[src/rtl/rf_pkg.sv]
// Shared types and default sizes for the multi-port register file.
package rf_pkg;

    // Clear-engine states.
    typedef enum logic [1:0] {
        RF_IDLE  = 2'd0,
        RF_CLEAR = 2'd1,
        RF_DONE  = 2'd2
    } rf_state_e;

    localparam int RF_XLEN  = 32;
    localparam int RF_NREGS = 32;

endpackage

[src/rtl/rf_clr_fsm.sv]
// Sequential clear engine: walks the register index from 0 to NREGS-1,
// zeroing one register per cycle, then pulses clr_done for one cycle.
// The current state is visible on the state output for debug.
module rf_clr_fsm
    import rf_pkg::*;
#(
    parameter int NREGS = RF_NREGS,
    parameter int AW    = $clog2(NREGS)
) (
    input  logic          clk,
    input  logic          reset,
    input  logic          clr_req,
    output logic          clr_busy,
    output logic          clr_done,
    output logic          clr_start,
    output logic          clr_en,
    output logic [AW-1:0] clr_addr,
    output rf_state_e     state
);

    rf_state_e     state_q, state_d;
    logic [AW-1:0] cnt_q, cnt_d;
    logic          busy_q, busy_d;
    logic          done_q, done_d;

    // Next-state, counter and registered-output computation.
    always_comb begin
        state_d = state_q;
        cnt_d   = cnt_q;
        case (state_q)
            RF_IDLE: begin
                if (clr_req) begin
                    state_d = RF_CLEAR;
                    cnt_d   = '0;
                end
            end
            RF_CLEAR: begin
                // The last index moves on to DONE; the increment wraps to 0
                // at the same time, which is harmless.
                cnt_d = cnt_q + AW'(1);
                if (cnt_q == AW'(NREGS - 1)) begin
                    state_d = RF_DONE;
                end
            end
            RF_DONE: begin
                state_d = RF_IDLE;
            end
            default: begin
                state_d = RF_IDLE;
            end
        endcase
        busy_d = (state_d != RF_IDLE);
        done_d = (state_d == RF_DONE);
    end

    // State, counter and output flops.
    always_ff @(posedge clk or negedge reset) begin
        if (!reset) begin
            state_q <= RF_IDLE;
            cnt_q   <= '0;
            busy_q  <= 1'b0;
            done_q  <= 1'b0;
        end else begin
            state_q <= state_d;
            cnt_q   <= cnt_d;
            busy_q  <= busy_d;
            done_q  <= done_d;
        end
    end

    assign clr_busy  = busy_q;
    assign clr_done  = done_q;
    assign clr_start = (state_q == RF_IDLE) && clr_req;
    assign clr_en    = (state_q == RF_CLEAR);
    assign clr_addr  = cnt_q;
    assign state     = state_q;

endmodule

[src/rtl/rf_mp.sv]
// Multi-read-port register file with hardwired zero register, same-cycle
// write bypass, pending-write scoreboard and a sequential clear engine.
module rf_mp
    import rf_pkg::*;
#(
    parameter int XLEN  = RF_XLEN,
    parameter int NREGS = RF_NREGS,
    parameter int NRD   = 2,
    parameter int AW    = $clog2(NREGS)
) (
    input  logic              clk,
    input  logic              reset,
    input  logic [NRD*AW-1:0] rd_addr,
    output logic [NRD*XLEN-1:0] rd_data,
    output logic [NRD-1:0]    rd_pend,
    input  logic              wr_en,
    input  logic [AW-1:0]     wr_addr,
    input  logic [XLEN-1:0]   wr_data,
    input  logic              pend_en,
    input  logic [AW-1:0]     pend_addr,
    input  logic              clr_req,
    output logic              clr_busy,
    output logic              clr_done
);

    logic [XLEN-1:0]  mem_q [NREGS];
    logic [XLEN-1:0]  mem_d [NREGS];
    logic [NREGS-1:0] pend_q, pend_d;

    logic          clr_start;
    logic          clr_en;
    logic [AW-1:0] clr_addr;
    rf_state_e     clr_state;
    logic          idle;
    logic          wr_ok;
    logic          pend_ok;

    rf_clr_fsm #(
        .NREGS (NREGS),
        .AW    (AW)
    ) u_clr_fsm (
        .clk       (clk),
        .reset     (reset),
        .clr_req   (clr_req),
        .clr_busy  (clr_busy),
        .clr_done  (clr_done),
        .clr_start (clr_start),
        .clr_en    (clr_en),
        .clr_addr  (clr_addr),
        .state     (clr_state)
    );

    // Writes and scoreboard sets are only honoured while the clear engine is idle.
    assign idle    = (clr_state == RF_IDLE);
    assign wr_ok   = wr_en   && idle && (wr_addr   != '0);
    assign pend_ok = pend_en && idle && (pend_addr != '0);

    // Next array and scoreboard contents; the global pend clear wins over everything.
    always_comb begin
        mem_d  = mem_q;
        pend_d = pend_q;
        if (clr_en) begin
            mem_d[clr_addr] = '0;
        end
        if (wr_ok) begin
            mem_d[wr_addr]  = wr_data;
            pend_d[wr_addr] = 1'b0;
        end
        if (pend_ok) begin
            pend_d[pend_addr] = 1'b1;
        end
        if (clr_start) begin
            pend_d = '0;
        end
    end

    // Array and scoreboard storage.
    always_ff @(posedge clk or negedge reset) begin
        if (!reset) begin
            for (int i = 0; i < NREGS; i++) begin
                mem_q[i] <= '0;
            end
            pend_q <= '0;
        end else begin
            mem_q  <= mem_d;
            pend_q <= pend_d;
        end
    end

    // Combinational read ports with zero register and write bypass.
    for (genvar i = 0; i < NRD; i++) begin : g_rd
        logic [AW-1:0] raddr;
        logic          nz;
        assign raddr = rd_addr[i*AW +: AW];
        assign nz    = (raddr != '0);
        assign rd_data[i*XLEN +: XLEN] = !nz ? '0 :
                                         (wr_ok && (wr_addr == raddr)) ? wr_data :
                                         mem_q[raddr];
        assign rd_pend[i] = nz && pend_q[raddr];
    end

endmodule

[config.mk]
export PLATFORM = asap7
export DESIGN_NAME = rf_mp
export DESIGN_NICKNAME = d
export VERILOG_FILES = /design/src/rtl/rf_pkg.sv /design/src/rtl/rf_clr_fsm.sv /design/src/rtl/rf_mp.sv
export SDC_FILE = /design/constraint.sdc
export NUM_CORES = 2
export LEC_CHECK = 0
export BUFFER_PORTS_ARGS = -buffer_cell BUFx2_ASAP7_75t_R
export CAP_MARGIN = 20
export CORE_MARGIN = 1.2
export CORE_UTILIZATION = 44
export CORNER = WC
export CTS_CLUSTER_DIAMETER = 15
export CTS_CLUSTER_SIZE = 8
export DETAILED_ROUTE_END_ITERATION = 7
export GPL_TIMING_DRIVEN = 0
export PLACE_DENSITY = 0.73
export SLEW_MARGIN = 20
export SYNTH_ARGS = -nofsm -noshare
export SYNTH_HDL_FRONTEND = slang
export SYNTH_SLANG_ARGS = --single-unit
[constraint.sdc]
# times in ps, capacitances in fF
create_clock -name clk -period 1074 [get_ports clk]
set_input_delay 161.1 -clock clk [delete_from_list [all_inputs] [get_ports clk]]
set_output_delay 161.1 -clock clk [all_outputs]
set_load 0.5 [all_outputs]
==> flow_metrics.py <==
metrics = {
    "setup_path": {
        "critical-path-top-cell-by-count": "BUFx2_ASAP7_75t_R",
        "critical_path.max_fanout": 10,
        "critical_path_arrival_ps": 817,
        "worst_path_dominant_cell_family": "buffers and inverters",
        "path_class": "primary input to output pin",
        "data_required_time_at_the_worst_endpoint_ps": 913,
        "cp_num_buf_inv": 5,
        "cells_along_the_critical_path": "BUFx2, BUFx3, NOR2x1, BUFx2, BUFx2, AOI221x1, AO32x1, OA211x2, OA21x2, BUFx2",
        "kind_of_end_point_of_the_critical_path": "output pin",
        "timing.critical_path.from_type": "primary input",
        "cp_slowest_cell": "BUFx2_ASAP7_75t_R",
        "critPathMaxStageDelay_ps": 114,
    },
    "floorplanning": {
        "start_util": 0.445,
        "die_w_um": 50.9,
        "design.die.area_um2": 2590,
        "placement_rows": 178,
        "floorplan.io_pins": 125,
        "core_area_um2": 2330,
        "chipHeight_um": 50.9,
    },
    "hold_path": {
        "hold_path_class": "primary input to asynchronous set/reset pin",
    },
    "power_and_ir_drop": {
        "netSwitchingFraction": 0.314,
        "share_clk_of_total_power": 0.308,
        "p_leak_nw": 12500,
        "vdd_ir_drop_max_v": 0.00275,
        "power_frac_comb": 0.342,
        "power_density_nw_per_um2": 4350,
        "internal_power_w": 0.00351,
        "power.net_switching_w": 0.00161,
        "pwr-share-seq": 0.350,
    },
    "global_routing": {
        "grt_pass1_vias": 75300,
        "wire_length_of_the_first_global_routing_pass_um": 53600,
        "grt-ovfl-total": 0,
        "grt_max_degree": 61,
        "grt_usage": 0.177,
    },
    "route": {
        "detail_route.drc_violations": 0,
        "detailedRoute.firstPassIterationCount": 7,
        "dr_vias": 90100,
        "route.m3.wl_um": 18900,
        "wl_m4_um": 8020,
        "routedWlPerCell_um": 4.28,
        "post_drt_via_cell_ratio": 9.61,
        "detail_route.iter0.violations": 2957,
        "detailed_routing_wirelength_on_m2_um": 10200,
        "ant_nets": 0,
        "finalWirelength_um": 40200,
        "top_layer": "M7",
    },
    "sta": {
        "timing.final.max_slew_violations": 0,
        "fin_hold_ws_ps": 29.8,
        "finClkSkew_ps": 13.3,
        "finalSetupViolations": 0,
        "timing_worst_slew_pin_value_ps": 228,
        "fmax_mhz": 1020,
        "grt_setup_unrepaired": "false",
        "period_share": 0.911,
        "timing.slew.headroom": 0.289,
        "period_minus_slack_ps": 979,
        "hold_violations": 0,
    },
    "clocking": {
        "cts.clk_slew.worst_paths_ps": 15,
        "post_cts.resized_instances": 0,
        "insertion_delay_ps": 158,
        "ctsLongestPathBuffers": 3,
        "htree_levels": 4,
        "cts_tree": "done",
        "tritoncts.num_buffers": 150,
        "cts.sinks": 1064,
        "clock_tree.root_cell": "BUFx16f_ASAP7_75t_R",
    },
    "place": {
        "detailed_place.area_um2": 1110,
        "port_buffers": 110,
        "finalWeightedCongestion": 0.723,
        "place.detailed.hpwl_um": 31500,
    },
    "synthesis": {
        "synth_cells": 7576,
        "postSynthAreaPerCell_um2": 0.136,
        "dominantRegCellSynth": "DFFASRHQNx1_ASAP7_75t_R",
        "synth.cell_area_um2": 1030,
        "synthArstFlopShare": 1.00,
        "seq_area_frac_synth": 0.390,
        "synthesis_stage_register_bit_count": 1064,
        "synth.yosys.warnings": 1,
        "ys_types": 35,
    },
    "status": {
        "outcome": "finished, final reports clean",
    },
    "job": {
        "maxCapViolations": 0,
    },
    "layout": {
        "top_library_cells_by_usage_in_the_layout_fill_and_taps_aside": "DFFASRHQNx1_ASAP7_75t_R, TIEHIx1_ASAP7_75t_R, BUFx2_ASAP7_75t_R",
        "antenna_cells": 0,
        "nets": 8980,
        "final_layout_size_suffix_gt1_frac": 0.360,
        "syn2layout_area_growth_pct": 14.2,
        "final_cell_area_um2": 1180,
    },
}
per-layer routing:
metal  GRT usage  up-vias
M6       0.00235       40
M2         0.338    49100
M5        0.0709      175
M3         0.353    10500
M1             -    28400
M7        0.0104        -
M4         0.104     1990
per-stage QoR:
stage | power, W | utilization | worst slack (ps) | TNS (ps) | cells
6_report | 0.00513 | 0.508 | 95.5 | 0 | 9382
3_5_place_dp | 0.00350 | 0.477 | 131 | 0 | 9216
3_3_place_gp | 0.00349 | 0.474 | -2778 | -2695800 | 9195
4_1_cts | 0.00507 | 0.508 | 131 | 0 | 9382
2_1_floorplan | 0.00316 | - | 390 | 0 | 8639
5_1_grt | 0.00522 | 0.508 | 105 | 0 | 9382
Yosys cell counts, drive strengths merged (192+ instances only):
library cell | number | area [um2]
OAI21 | 769 | 89.7
DFFASRHQN | 1064 | 403
OA21 | 850 | 86.8
AND2 | 557 | 48.7
OA211 | 608 | 70.9
NAND2 | 574 | 50.3
INV | 446 | 19.6
AO21 | 718 | 62.8
AOI221 | 192 | 39.2
BUF | 877 | 66.9
AND3 | 250 | 21.9
OR3 | 283 | 24.8
cells by family (layout without fill, tap and decap cells):
group / after synthesis / after routing / share of synthesized area
buf+inv: 1323 / 1620 / 0.0836
other cells: 1 / 1064 / 0.0000423
simple gates: 1798 / 1798 / 0.155
compound gates: 3380 / 3380 / 0.370
flops: 1064 / 1064 / 0.390
xor+xnor: 10 / 10 / 0.00155
worst paths after layout:
check                           slack (ps)                from         end  depth (start not counted)
worst max-delay path                    95          rd_addr[1]  rd_data[1]                         10
worst min-delay path                    30               reset  mem_q[670]                          2
worst max register to register         411  u_clr_fsm.state[0]  mem_q[317]                          8
worst min register to register          92           pend_q[0]   pend_q[0]                          1
max in group asynchronous              551               reset  mem_q[290]                          8
min in group clk                        46         wr_data[18]  mem_q[114]                          2
flip-flops by register name, indices dropped and copies added (netlist names):
name	cells
u_clr_fsm.state	1
u_clr_fsm.clr_addr	5
pend_q	32
u_clr_fsm.clr_busy	1
mem_q	1024
u_clr_fsm.clr_done	1
worst register-to-register path, stage delays in order (launching register included):
cell,delay [ps]
DFFASRHQNx1_ASAP7_75t_R,132
AND3x1_ASAP7_75t_R,91
AND3x1_ASAP7_75t_R,51
BUFx2_ASAP7_75t_R,55
NAND2x1_ASAP7_75t_R,52
BUFx2_ASAP7_75t_R,87
BUFx2_ASAP7_75t_R,98
OAI21x1_ASAP7_75t_R,26
OA21x2_ASAP7_75t_R,35
power by group through the flow:
stage               registers, W  logic, W  clock network, W
detailed placement       0.00179   0.00171                 0
CTS                      0.00178   0.00171           0.00158
global route             0.00181   0.00180           0.00161
global placement         0.00182   0.00167                 0
finish                   0.00180   0.00176           0.00158
floorplan                0.00172   0.00144                 0
repair_timing:
action                    4_1_cts  5_1_grt
hold buffers                    1        0
setup buffers                   0        0
hold endpoints to repair       13        0
area by class of cell:
class | count | area [um2]
Clock buffer | 157 | 68.6
Fill cell | 11200 | 1140
Inverter | 446 | 19.6
Buffer | 877 | 66.9
Tie cell | 1064 | 46.5
Clock inverter | 8 | 1.92
Timing Repair Buffer | 132 | 16.9
Sequential cell | 1064 | 403
Multi-Input combinational cell | 5188 | 544
Tap cell | 446 | 13.0
No activity file was read; power rests on OpenSTA's default activity.
